==> config.mk <==
export PLATFORM = ihp-sg13g2
export DESIGN_NAME = led_matrix_scanner_flat
export DESIGN_NICKNAME = d
export VERILOG_FILES = /design/src/rtl/led_matrix_scanner_if.sv /design/src/rtl/led_matrix_scanner.sv /design/src/flat_wrapper.sv
export SDC_FILE = /design/constraint.sdc
export NUM_CORES = 1
export LEC_CHECK = 0
export BUFFER_PORTS_ARGS = -buffer_cell sg13g2_buf_4
export CORE_ASPECT_RATIO = 0.75
export CORE_MARGIN = 24
export CORE_UTILIZATION = 52
export CTS_CLUSTER_DIAMETER = 200
export DETAILED_ROUTE_END_ITERATION = 8
export PLACE_DENSITY = 0.74
export SLEW_MARGIN = 15
export SYNTH_ARGS = -nofsm -noshare
export SYNTH_HDL_FRONTEND = slang
export SYNTH_SLANG_ARGS = --single-unit
==> constraint.sdc <==
create_clock -name clk -period 1.94 [get_ports clk]
set_clock_uncertainty 0.15 [all_clocks]
set_input_delay 0.194 -clock clk [delete_from_list [all_inputs] [get_ports clk]]
set_output_delay 0.194 -clock clk [all_outputs]
set_load 0.02 [all_outputs]
==> src/rtl/led_matrix_scanner_if.sv <==
// led_matrix_scanner_if: frame/control/display bundle for the LED matrix scanner.
//   master : drives frame_in, load, enable; observes the display outputs.
//   slave  : the scanner; consumes frame/control, drives rows, cols, col_idx,
//            frame_done, pending.
`timescale 1ns/1ps
interface led_matrix_scanner_if #(
  parameter int unsigned ROWS = 5,
  parameter int unsigned COLS = 7
);
  localparam int unsigned NPIX = ROWS * COLS;
  localparam int unsigned CW   = (COLS > 1) ? $clog2(COLS) : 1;

  logic [NPIX-1:0] frame_in;   // pixel (c,r) at bit c*ROWS + r
  logic            load;       // one-cycle capture strobe for frame_in
  logic            enable;     // 1 = scan runs, 0 = frozen and dark
  logic [ROWS-1:0] rows;       // row drive for the selected column
  logic [COLS-1:0] cols;       // one-hot column enable
  logic [CW-1:0]   col_idx;    // internally selected column
  logic            frame_done; // pulse in the cycle after a wrap
  logic            pending;    // shadow holds an undisplayed frame

  modport master (
    output frame_in, load, enable,
    input  rows, cols, col_idx, frame_done, pending
  );

  modport slave (
    input  frame_in, load, enable,
    output rows, cols, col_idx, frame_done, pending
  );
endinterface

==> src/rtl/led_matrix_scanner.sv <==
// led_matrix_scanner: time-multiplexed column scanner for a ROWS x COLS LED
// dot matrix with a double-buffered frame.
//   clk  : system clock, rising edge.
//   rst  : synchronous active-high reset, overrides all other inputs.
//   bus  : led_matrix_scanner_if.slave
//          in  frame_in, load, enable
//          out rows, cols, col_idx, frame_done, pending
// Each column stays selected for DIV enabled cycles; the first BLANK cycles
// of every slot drive dark rows to suppress ghosting. New frames land in a
// shadow buffer and are promoted to the active buffer only when the scan
// wraps from the last column to column 0. Parameters must satisfy DIV >= 2
// and BLANK < DIV.
`timescale 1ns/1ps
module led_matrix_scanner #(
  parameter int unsigned ROWS  = 5,
  parameter int unsigned COLS  = 7,
  parameter int unsigned DIV   = 50000,
  parameter int unsigned BLANK = 2
) (
  input  logic                  clk,
  input  logic                  rst,
  led_matrix_scanner_if.slave   bus
);

  localparam int unsigned NPIX = ROWS * COLS;
  localparam int unsigned CW   = (COLS > 1) ? $clog2(COLS) : 1;
  localparam int unsigned DW   = $clog2(DIV);

  localparam logic [DW-1:0] CNT_LAST = DW'(DIV - 1);
  localparam logic [CW-1:0] COL_LAST = CW'(COLS - 1);

  // State
  logic [DW-1:0]   cnt_q,     cnt_d;
  logic [CW-1:0]   col_q,     col_d;
  logic [NPIX-1:0] active_q,  active_d;
  logic [NPIX-1:0] shadow_q,  shadow_d;
  logic            pending_q, pending_d;
  logic [ROWS-1:0] rows_q,    rows_d;
  logic [COLS-1:0] cols_q,    cols_d;
  logic            done_q,    done_d;

  // Decoded helpers
  logic            tick;
  logic            wrap;
  logic            lit;
  logic [ROWS-1:0] col_rows;
  logic [COLS-1:0] col_hot;

  // Prescaler terminal count and the frame-boundary tick.
  always_comb begin
    tick = bus.enable && (cnt_q == CNT_LAST);
    wrap = tick && (col_q == COL_LAST);
  end

  // Rows are lit once the blanking window of the slot has elapsed.
  if (BLANK == 0) begin : g_no_blank
    assign lit = 1'b1;
  end else begin : g_blank
    assign lit = (cnt_q >= DW'(BLANK));
  end

  // Column decode: pick the active-buffer slice and one-hot bit for col_q.
  // A compare per column keeps COLS non-power-of-2 safe.
  always_comb begin
    col_rows = '0;
    col_hot  = '0;
    for (int unsigned c = 0; c < COLS; c++) begin
      if (col_q == CW'(c)) begin
        col_rows   = active_q[c*ROWS +: ROWS];
        col_hot[c] = 1'b1;
      end
    end
  end

  // Prescaler and column counter; both freeze while disabled.
  always_comb begin
    cnt_d = cnt_q;
    col_d = col_q;
    if (bus.enable) begin
      cnt_d = tick ? '0 : cnt_q + DW'(1);
    end
    if (tick) begin
      col_d = wrap ? '0 : col_q + CW'(1);
    end
  end

  // Double buffer: the active frame only changes on a wrap tick. A load that
  // lands on the wrap tick itself goes straight to display.
  always_comb begin
    active_d  = active_q;
    shadow_d  = shadow_q;
    pending_d = pending_q;
    if (wrap) begin
      if (bus.load) begin
        active_d  = bus.frame_in;
        shadow_d  = bus.frame_in;
        pending_d = 1'b0;
      end else if (pending_q) begin
        active_d  = shadow_q;
        pending_d = 1'b0;
      end
    end else if (bus.load) begin
      shadow_d  = bus.frame_in;
      pending_d = 1'b1;
    end
  end

  // Registered display outputs, one cycle behind the scan state.
  always_comb begin
    cols_d = bus.enable ? col_hot : '0;
    rows_d = (bus.enable && lit) ? col_rows : '0;
    done_d = wrap;
  end

  // State register with synchronous reset.
  always_ff @(posedge clk) begin
    if (rst) begin
      cnt_q     <= '0;
      col_q     <= '0;
      active_q  <= '0;
      shadow_q  <= '0;
      pending_q <= 1'b0;
      rows_q    <= '0;
      cols_q    <= '0;
      done_q    <= 1'b0;
    end else begin
      cnt_q     <= cnt_d;
      col_q     <= col_d;
      active_q  <= active_d;
      shadow_q  <= shadow_d;
      pending_q <= pending_d;
      rows_q    <= rows_d;
      cols_q    <= cols_d;
      done_q    <= done_d;
    end
  end

  assign bus.rows       = rows_q;
  assign bus.cols       = cols_q;
  assign bus.col_idx    = col_q;
  assign bus.frame_done = done_q;
  assign bus.pending    = pending_q;

endmodule

==> src/flat_wrapper.sv <==
// flat-port wrapper written by rule: the top's interface ports become plain ports
module led_matrix_scanner_flat 
#(
  parameter int unsigned ROWS  = 5,
  parameter int unsigned COLS  = 7,
  parameter int unsigned DIV   = 50000,
  parameter int unsigned BLANK = 2
)
  (clk, rst, bus_frame_in, bus_load, bus_enable, bus_rows, bus_cols, bus_col_idx, bus_frame_done, bus_pending);
  led_matrix_scanner_if #(.ROWS(ROWS), .COLS(COLS)) bus_i ();
  input  logic clk;
  input  logic rst;
  input wire logic [$bits(bus_i.frame_in)-1:0] bus_frame_in;
  input wire logic [$bits(bus_i.load)-1:0] bus_load;
  input wire logic [$bits(bus_i.enable)-1:0] bus_enable;
  output wire logic [$bits(bus_i.rows)-1:0] bus_rows;
  output wire logic [$bits(bus_i.cols)-1:0] bus_cols;
  output wire logic [$bits(bus_i.col_idx)-1:0] bus_col_idx;
  output wire logic [$bits(bus_i.frame_done)-1:0] bus_frame_done;
  output wire logic [$bits(bus_i.pending)-1:0] bus_pending;
  assign bus_i.frame_in = bus_frame_in;
  assign bus_i.load = bus_load;
  assign bus_i.enable = bus_enable;
  assign bus_rows = bus_i.rows;
  assign bus_cols = bus_i.cols;
  assign bus_col_idx = bus_i.col_idx;
  assign bus_frame_done = bus_i.frame_done;
  assign bus_pending = bus_i.pending;
  led_matrix_scanner #(.ROWS(ROWS), .COLS(COLS), .DIV(DIV), .BLANK(BLANK)) u_core (.clk(clk), .rst(rst), .bus(bus_i));
endmodule
=== After elaboration in Yosys (flattened, before gate mapping) ===
Cells that the tools add are included.

* Output and inout port bits: 17
* Flip-flop bits (word level): 103
* Bits of input ports: 39
* Logic and storage cells: 47

* Bitwise operators: 2
* Multiplexer cells: 18
* Reductions and logical operators: 9
* $add $sub $neg: 2
* Equal/unequal tests: 7
* Order comparisons: 1

{| class="wikitable"
|+ Operator list
! kind !! number
|-
| $mux 35 || 2
|-
| $mux 5 || 7
|-
| $add 16x1->16 const B || 1
|-
| $eq 16x16->1 const B || 1
|-
| $ge 16x2->1 const B || 1
|-
| $mux 16 || 1
|-
| $eq 3x3->1 const B || 3
|-
| $mux 1 || 7
|-
| $eq 3x2->1 const B || 2
|-
| $reduce_or 2->1 || 3
|-
| $add 3x1->3 const B || 1
|-
| $eq 3x1->1 const B || 1
|-
| $logic_and 1x1->1 || 3
|-
| $logic_not 3->1 || 1
|-
| $mux 3 || 1
|-
| $not 1->1 || 2
|-
| $reduce_and 2->1 || 1
|-
| $reduce_bool 2->1 || 1
|}

=== Depth between registers and ports, before layout ===
Gate-level depths: netlist of run 1.

* Depth in word-level cells: 8
* Mapped depth: 8
* Depth with buffers taken out: 4

=== Worst setup path after synthesis of run 1 ===
No wires, ideal clock.

* Path type: in2reg
* Start point: input port bus_enable
* End point: register u_core.active_q[0]
* Library setup time: 118 ps
* Stages on the path: 8
* Path buffers: 4
* Data arrival time: 1,108 ps
* Path slack: 564 ps
* Cell sequence: buf_8 and4_1 buf_4 and4_2 nand3_1 buf_8 buf_16 mux2_1

* Cells in the longest elaborated chain, start to end: 3

{| class="wikitable"
|+ RTL lines
! element !! line !! source
|-
| from (decl) || flat_wrapper.sv:15 || <nowiki>input wire logic [$bits(bus_i.enable)-1:0] bus_enable;</nowiki>
|-
| $logic_and 1x1->1 || led_matrix_scanner.sv:51 || <nowiki>tick = bus.enable && (cnt_q == CNT_LAST);</nowiki>
|-
| $logic_and 1x1->1 || led_matrix_scanner.sv:52 || <nowiki>wrap = tick && (col_q == COL_LAST);</nowiki>
|-
| $reduce_and 2->1 (no line) || n/a ||
|-
| to (signal assigned) || led_matrix_scanner.sv:129 || <nowiki>active_q <= active_d;</nowiki>
|-
| to (decl) || led_matrix_scanner.sv:35 || <nowiki>logic [NPIX-1:0] active_q, active_d;</nowiki>
|}

Every way passes these cells.
A chain may end at the register's enable or synchronous reset.

=== Worst setup path after layout of run 1 ===
* Start point: register u_core.cnt_q[6]
* End point: register u_core.active_q[9]

* Cells in the longest elaborated chain, start to end: 4

{| class="wikitable"
|+ RTL lines
! element !! line !! source
|-
| from (decl) || led_matrix_scanner.sv:33 || <nowiki>logic [DW-1:0] cnt_q, cnt_d;</nowiki>
|-
| from (signal assigned) || led_matrix_scanner.sv:127 || <nowiki>cnt_q <= cnt_d;</nowiki>
|-
| $eq 16x16->1 || led_matrix_scanner.sv:51 ||
|-
| $logic_and 1x1->1 || led_matrix_scanner.sv:51 ||
|-
| $logic_and 1x1->1 || led_matrix_scanner.sv:52 ||
|-
| $reduce_and 2->1 (no line) || n/a ||
|}

Every way passes these cells.

==> results of run 1 <==
==> layout by cell type (no fill, tap or decap), types with 4 or more instances in the layout <==
cell type,synthesis,routed
dfrbpq_1,103,103
nand2b_1,41,41
buf_4,8,55
o21ai_1,5,5
inv_1,5,14
nor2b_1,38,38
tiehi,1,103
xnor2_1,11,11
mux2_2,5,5
mux2_1,36,36
xor2_1,4,4
buf_1,20,43
a22oi_1,5,5
nand3b_1,4,4
nor4_1,12,12
nand2_1,45,45
nor3_1,10,10
nor2_1,20,20
nand4_1,8,8
dlygate4sd3_1,0,37
buf_16,3,16
a21oi_1,45,45
nand3_1,7,7
==> routing by layer <==
layer,GRT usage [%],up-vias,wire length [um]
Metal5,0,-,0
Metal4,0,0,257
Metal3,11.1,50,6810
Metal2,16.8,1577,8390
Metal1,-,1988,-
==> kinds of logic after synthesis <==
family                    Yosys count  synth area share, %
buffers and inverters              46                 6.61
and+or+nand+nor                   198                 19.7
DFF                               103                 55.7
AOI/OAI and AO/OA                  57                 5.91
other                               1               0.0801
muxes                              44                 9.57
xor gates and xnor gates           15                 2.40
==> synth_stat cells, types with 7 or more instances <==
cell	number	area, um2
mux2_1	36	653
nor4_1	12	131
nor2b_1	38	345
dfrbpq_1	103	5050
nand4_1	8	87.1
buf_4	8	116
buf_1	20	145
nor2_1	20	145
nand3_1	7	63.5
nor3_1	10	90.7
nand2b_1	41	372
nand2_1	45	327
a21oi_1	45	408
xnor2_1	11	160
==> where the power goes <==
group	switching, uW	total [uW]	internal, uW
clock	616	1860	1250
sequential	9.88	2930	2920
combinational	99.8	215	115
==> registers in the layout, summed over array words and instances, names as in the netlist <==
| register | flops |
|---|---|
| u_core.bus.rows | 5 |
| u_core.shadow_q | 35 |
| u_core.bus.col_idx | 3 |
| u_core.cnt_q | 16 |
| u_core.bus.pending | 1 |
| u_core.bus.cols | 7 |
| u_core.bus.frame_done | 1 |
| u_core.active_q | 35 |
==> how the worst max path moves through the flow <==
stage	cells after the start	end	startpoint	slack, ns
detailed placement	6	u_core.active_q[11]	bus_enable	0.25
CTS	5	u_core.active_q[9]	u_core.cnt_q[2]	0.26
global placement	6	u_core.active_q[9]	bus_enable	0.27
floorplan	8	u_core.active_q[0]	bus_enable	0.56
finish	5	u_core.active_q[9]	u_core.cnt_q[6]	0.23
global route	5	u_core.active_q[12]	u_core.cnt_q[2]	0.17
==> stage by stage <==
step / setup slack [ns] / instances
6_report: 0.229 / 687
3_3_place_gp: 0.273 / 624
3_5_place_dp: 0.253 / 624
2_1_floorplan: 0.564 / 566
5_1_grt: 0.171 / 687
4_1_cts: 0.264 / 687
==> layout make-up <==
class                           instances  area share (%)
Multi-Input combinational cell        314            29.0
Clock buffer                           17            6.38
Inverter                                5           0.232
Clock inverter                          9           0.417
Tie cell                              103            6.36
Timing Repair Buffer                  136            14.7
Sequential cell                       103            42.9
==> timing repair <==
action	in CTS	in global routing
hold buffers	37	0
endpoints found under the setup margin	0	0
endpoints found under the hold margin	36	0
==> critical path: stages (launching register included) <==
cell	delay, ns
dfrbpq_1	0.25
and4_2	0.23
and4_2	0.21
nand3_1	0.31
buf_1	0.25
mux2_2	0.18
==> out/summary.txt, run 1 <==
Hold Crit Depth: 3
Final hold slack: 0.0433 ns
Latest clock arrival within the worst-skew pair: 0.31 ns
Cell chosen for the clock root: buf_8
Diode count: 0
Initial core utilization: 54.3%
TritonCTS Buffers: 17
FF-to-FF Start: u_core.cnt_q[6]
Syn Area/Cell: 19.5 um2
Largest net degree at the start of global routing: 17
RePlAce Congestion: 0.486
FF+latch area: 5050 um2
First-pass GRT wire length: 25,100 um
Port Buf Inserts: 55
Run status: complete, but fails checks
Ports placed on the boundary: 56
Routed vias/inst: 5.26
Synth cell types: 36
Number of global-route vias before repair: 3,884
Worst Path Required: 1.97 ns
Worst-case vdd ir drop: 7.45 mV
Yosys Warn Count: 1
Worst Tran Pin Value: 0.345 ns
First DRT Iteration DRCs: 219
Final count of pins violating max slew: 0
Overall power: 5010 uW
Largest buffer count on any clock path: 2
Number of nets still failing antenna checks after routing: 0
Final core area utilization: 70.5%
Worst hold endpoint: u_core.shadow_q[33]
Type of the worst setup path: flop to flop
Highest Clock Rate: 0.584 GHz
Crit share post-route: 88.2%
FP Rows: 29
Highest net fanout along the worst path: 8
Die height: 162 um
GRT Residual Overflow: 0
Post-route cell area: 11,800 um2
Sequential fraction of the synthesis area: 55.7%
Core area: 16,700 um2
CTS Sinks: 103
Layout filler cell count: 765
Leakage: 0.387 uW
Number of max-fanout violations in the final report: 1
Class of the worst hold path: input port to flop
Final Hold Vio Count: 0
Maximum level of the CTS H-tree: 4
Worst reg-to-reg setup slack: 0.23 ns
Synthesized netlist cell count: 464
Number of nets in the layout: 719
Routed length per instance: 22.5 um
Detailed-route wire length: 15,500 um
Tap Count: 0
Reg-to-Reg End: u_core.active_q[9]
Layout overhead on the synthesized area: 29.7%
Number of detailed-routing iterations run before antenna repair: 4
Multi-input gate area in the final layout: 3410 um2
Count of unresolved DRC violations after routing: 0
Fraction of layout cells with a size suffix above 1: 11.9%
Hold wc startpoint: bus_load
Number of antenna violations at the first check in global routing: 0
Die width: 200 um
Endpoint kind of the worst setup timing path: flop
Max-capacitance violation count: 0
Worst Path Arrival: 1.74 ns
Setup repair after global routing missed its margin: false
Startpoint types: flop
Placed Area: 10,300 um2
Final period demand of the worst path: 1.71 ns
Overall die area: 32,500 um2
Headroom to the max-slew limit: 86.3%
Number of setup buffers added after CTS: 0
R2R cell count: 5
TritonCTS clock tree: built
Number of resized instances in the post-cts repair step: 0
Vias post-DR: 3,615
Summed negative setup slack over all endpoints: 0 ns
Top flip-flop cell by instance count after synthesis: dfrbpq_1
Flip-flop and latch count after synthesis: 103
Violations in the final reports: max-fanout violations
Power density over the cells: 427 nW/um2
Setup Viol. Count Final: 0
Clock slew seen by the registers of the worst setup and hold paths: 0.03 ns
Netlist area before placement: 9060 um2
HPWL reported at the end of detailed placement: 11,800 um
Overall Global Routing Usage: 6.81%
No activity file was read; power rests on OpenSTA's default activity.
==> run 2: changes to the inputs <==
--- a/config.mk
+++ b/config.mk
@@ -6,12 +6,14 @@
 export NUM_CORES = 1
 export LEC_CHECK = 0
 export BUFFER_PORTS_ARGS = -buffer_cell sg13g2_buf_4
+export CELL_PAD_IN_SITES_DETAIL_PLACEMENT = 1
+export CELL_PAD_IN_SITES_GLOBAL_PLACEMENT = 1
 export CORE_ASPECT_RATIO = 0.75
 export CORE_MARGIN = 24
-export CORE_UTILIZATION = 52
+export CORE_UTILIZATION = 48
 export CTS_CLUSTER_DIAMETER = 200
 export DETAILED_ROUTE_END_ITERATION = 8
-export PLACE_DENSITY = 0.74
+export PLACE_DENSITY_LB_ADDON = 0.1
 export SLEW_MARGIN = 15
 export SYNTH_ARGS = -nofsm -noshare
 export SYNTH_HDL_FRONTEND = slang
==> run 2 against run 1 <==
  * Setup slack improved by 0.027 ns
  * Largest cell class unchanged
  * Clock-buffer cell count did not move
  * Critical path type unchanged
  * Critical endpoint is now u_core.active_q[33]
  * Core utilization fell by 4.8 points
  * The flow still finishes with violations (max-fanout violations)
==> out/summary.txt, run 2 (synthesis gave the netlist of run 1 again) <==
Run status: complete, but fails checks
Violations in the final reports: max-fanout violations
GRT Residual Overflow: 0 (unchanged)
Overall Global Routing Usage: 7.20% (+0.39 points)
Port Buf Inserts: 55 (unchanged)
Leakage: 0.402 uW (+3.7%)
Class of the worst hold path: input port to flop
Count of unresolved DRC violations after routing: 0 (unchanged)
Setup repair after global routing missed its margin: false
TritonCTS clock tree: built
Final WS setup: 0.255 ns (+0.0266 ns)
CP Launch Point: u_core.cnt_q[2]
Diode count: 0 (unchanged)
Final Hold Vio Count: 0 (unchanged)
Type of the worst setup path: flop to flop
R2R cell count: 5 (unchanged)
Worst Tran Pin Value: 0.382 ns (+0.0370 ns)
FP Rows: 30 (+3.4%)
Latest clock arrival within the worst-skew pair: 0.30 ns (about the same)
Routed vias/inst: 5.43 (+3.2%)
Routed length per instance: 25.6 um (+14%)
Headroom to the max-slew limit: 84.8% (-1.5 points)
Final count of pins violating max slew: 0 (unchanged)
Slowest cell on the critical path: nand3_1
Cell chosen for the clock root: buf_8
Worst-case vdd ir drop: 9.01 mV (+21%)
RePlAce Congestion: 0.521 (+7.4%)
Startpoint types: flop
Largest buffer count on any clock path: 2 (unchanged)
Worst Path Required: 1.97 ns (about the same)
Die width: 207 um (+3.1%)
Overall power: 5050 uW (+0.65%)
Layout overhead on the synthesized area: 30.2%
HPWL reported at the end of detailed placement: 13,500 um (+14%)
End point of the critical path: u_core.active_q[33]
Setup Viol. Count Final: 0 (unchanged)
Vias post-DR: 3,740 (+3.5%)
Number of max-fanout violations in the final report: 1 (unchanged)
Reg-to-Reg End: u_core.active_q[33]
Summed negative setup slack over all endpoints: 0 ns (unchanged)
Leading cell types in the layout, fill and taps excluded: 103 x dfrbpq_1, 103 x tiehi, 59 x buf_4, 45 x nand2_1, 45 x a21oi_1
Number of detailed-routing iterations run before antenna repair: 4 (unchanged)
Sequence of cells on the critical path: and4_1 -> and4_2 -> nand3_1 -> buf_4 -> mux2_1
Worst reg-to-reg setup slack: 0.26 ns (+0.03 ns)
Top flop regs: u_core.active_q (35), u_core.shadow_q (35), u_core.cnt_q (16)
Initial core utilization: 50.4% (-3.9 points)
Number of global-route vias before repair: 4,136 (+6.5%)
Max-capacitance violation count: 0 (unchanged)
Highest Clock Rate: 0.594 GHz (+1.6%)
Maximum level of the CTS H-tree: 4 (unchanged)
Clock slew seen by the registers of the worst setup and hold paths: 0.03 ns (about the same)
Number of nets still failing antenna checks after routing: 0 (unchanged)
Tap Count: 0 (unchanged)
Crit share post-route: 86.8% (-1.4 points)
TritonCTS Buffers: 17 (unchanged)
Fraction of layout cells with a size suffix above 1: 12.5% (+0.55 points)
Number of antenna violations at the first check in global routing: 0 (unchanged)
Overall die area: 34,500 um2 (+6.1%)
Power density over the cells: 428 nW/um2 (+0.28%)
First-pass GRT wire length: 28,200 um (+12%)
Final period demand of the worst path: 1.68 ns (-0.0266 ns)
FF-to-FF Start: u_core.cnt_q[2]
Largest incremental delay on the critical path: 0.34 ns (+0.03 ns)
Die height: 167 um (+2.9%)
Number of nets in the layout: 721 (+0.28%)
CTS Sinks: 103 (unchanged)
Placement-stage worst setup slack: 0.258 ns (+0.00451 ns)
Worst Path Arrival: 1.71 ns (-0.03 ns)
Core area: 18,000 um2 (+7.7%)
Endpoint kind of the worst setup timing path: flop
Detailed-route wire length: 17,600 um (+14%)
Largest net degree at the start of global routing: 17 (unchanged)
Highest net fanout along the worst path: 8 (unchanged)
Number of resized instances in the post-cts repair step: 0 (unchanged)
Ports placed on the boundary: 56 (unchanged)
First DRT Iteration DRCs: 154 (-30%)
Layout filler cell count: 1,078 (+41%)
-- run 2: changes by cell type in the layout (fill, tap and decap cells not counted) --
cell / change
buf_1: -2
buf_4: +4
-- run 2: layer usage --
layer | routed length, um | global-route usage, %
Metal2 | 10100 | 18.5
Metal3 | 7380 | 11.0
Metal4 | 206 | 0.0379
Metal5 | 0 | 0
-- run 2: worst max-delay path, delay by kind of cell (launching register included) --
kind | cells | cell delay, ns
and+or+nand+nor | 3 | 0.82
DFF | 1 | 0.23
muxes | 1 | 0.15
buffers and inverters | 1 | 0.21
-- run 2: how the worst min path moves through the flow --
| stage | start | end | slack (ns) | cells after the start |
|---|---|---|---|---|
| final | bus_load | u_core.shadow_q[23] | 0.03 | 3 |
| after global routing | bus_load | u_core.shadow_q[23] | 0.01 | 3 |
| after CTS | bus_load | u_core.shadow_q[23] | 0.002 | 3 |
| after detailed placement | u_core.shadow_q[23] | u_core.shadow_q[23] | 0.15 | 2 |
| after global placement | u_core.shadow_q[28] | u_core.shadow_q[28] | 0.16 | 2 |
| after floorplan | u_core.shadow_q[10] | u_core.shadow_q[10] | 0.13 | 2 |
-- run 2: power breakdown --
part | internal [uW] | switching (uW) | total, uW
Clock | 1250 | 642 | 1890
Sequential | 2920 | 11.3 | 2940
Combinational | 115 | 104 | 220
-- run 2: cell type report --
| cell class | count | area (um2) | area share [%] |
|---|---|---|---|
| inverter | 5 | 27.2 | 0.231 |
| timing repair buffer | 138 | 1770 | 15.0 |
| clock buffer | 17 | 749 | 6.35 |
| sequential | 103 | 5050 | 42.8 |
| tie | 103 | 748 | 6.34 |
| multi-input combinational | 314 | 3410 | 28.9 |
| clock inverter | 9 | 49.0 | 0.415 |
-- run 2: timing repair --
action / 4_1_cts / 5_1_grt
setup buffers: 0 / 0
endpoints found under the hold margin: 35 / 0
hold buffers: 37 / 0
-- run 2: through the flow --
stage	area [um2]	utilization (%)	instances	hold slack, ns
floorplan	9800	-	566	0.133
global placement	10400	57.9	626	0.158
detailed placement	10400	57.9	626	0.154
CTS	11800	65.7	689	0.00239
global route	11800	65.7	689	0.0145
finish	11800	65.7	689	0.0290
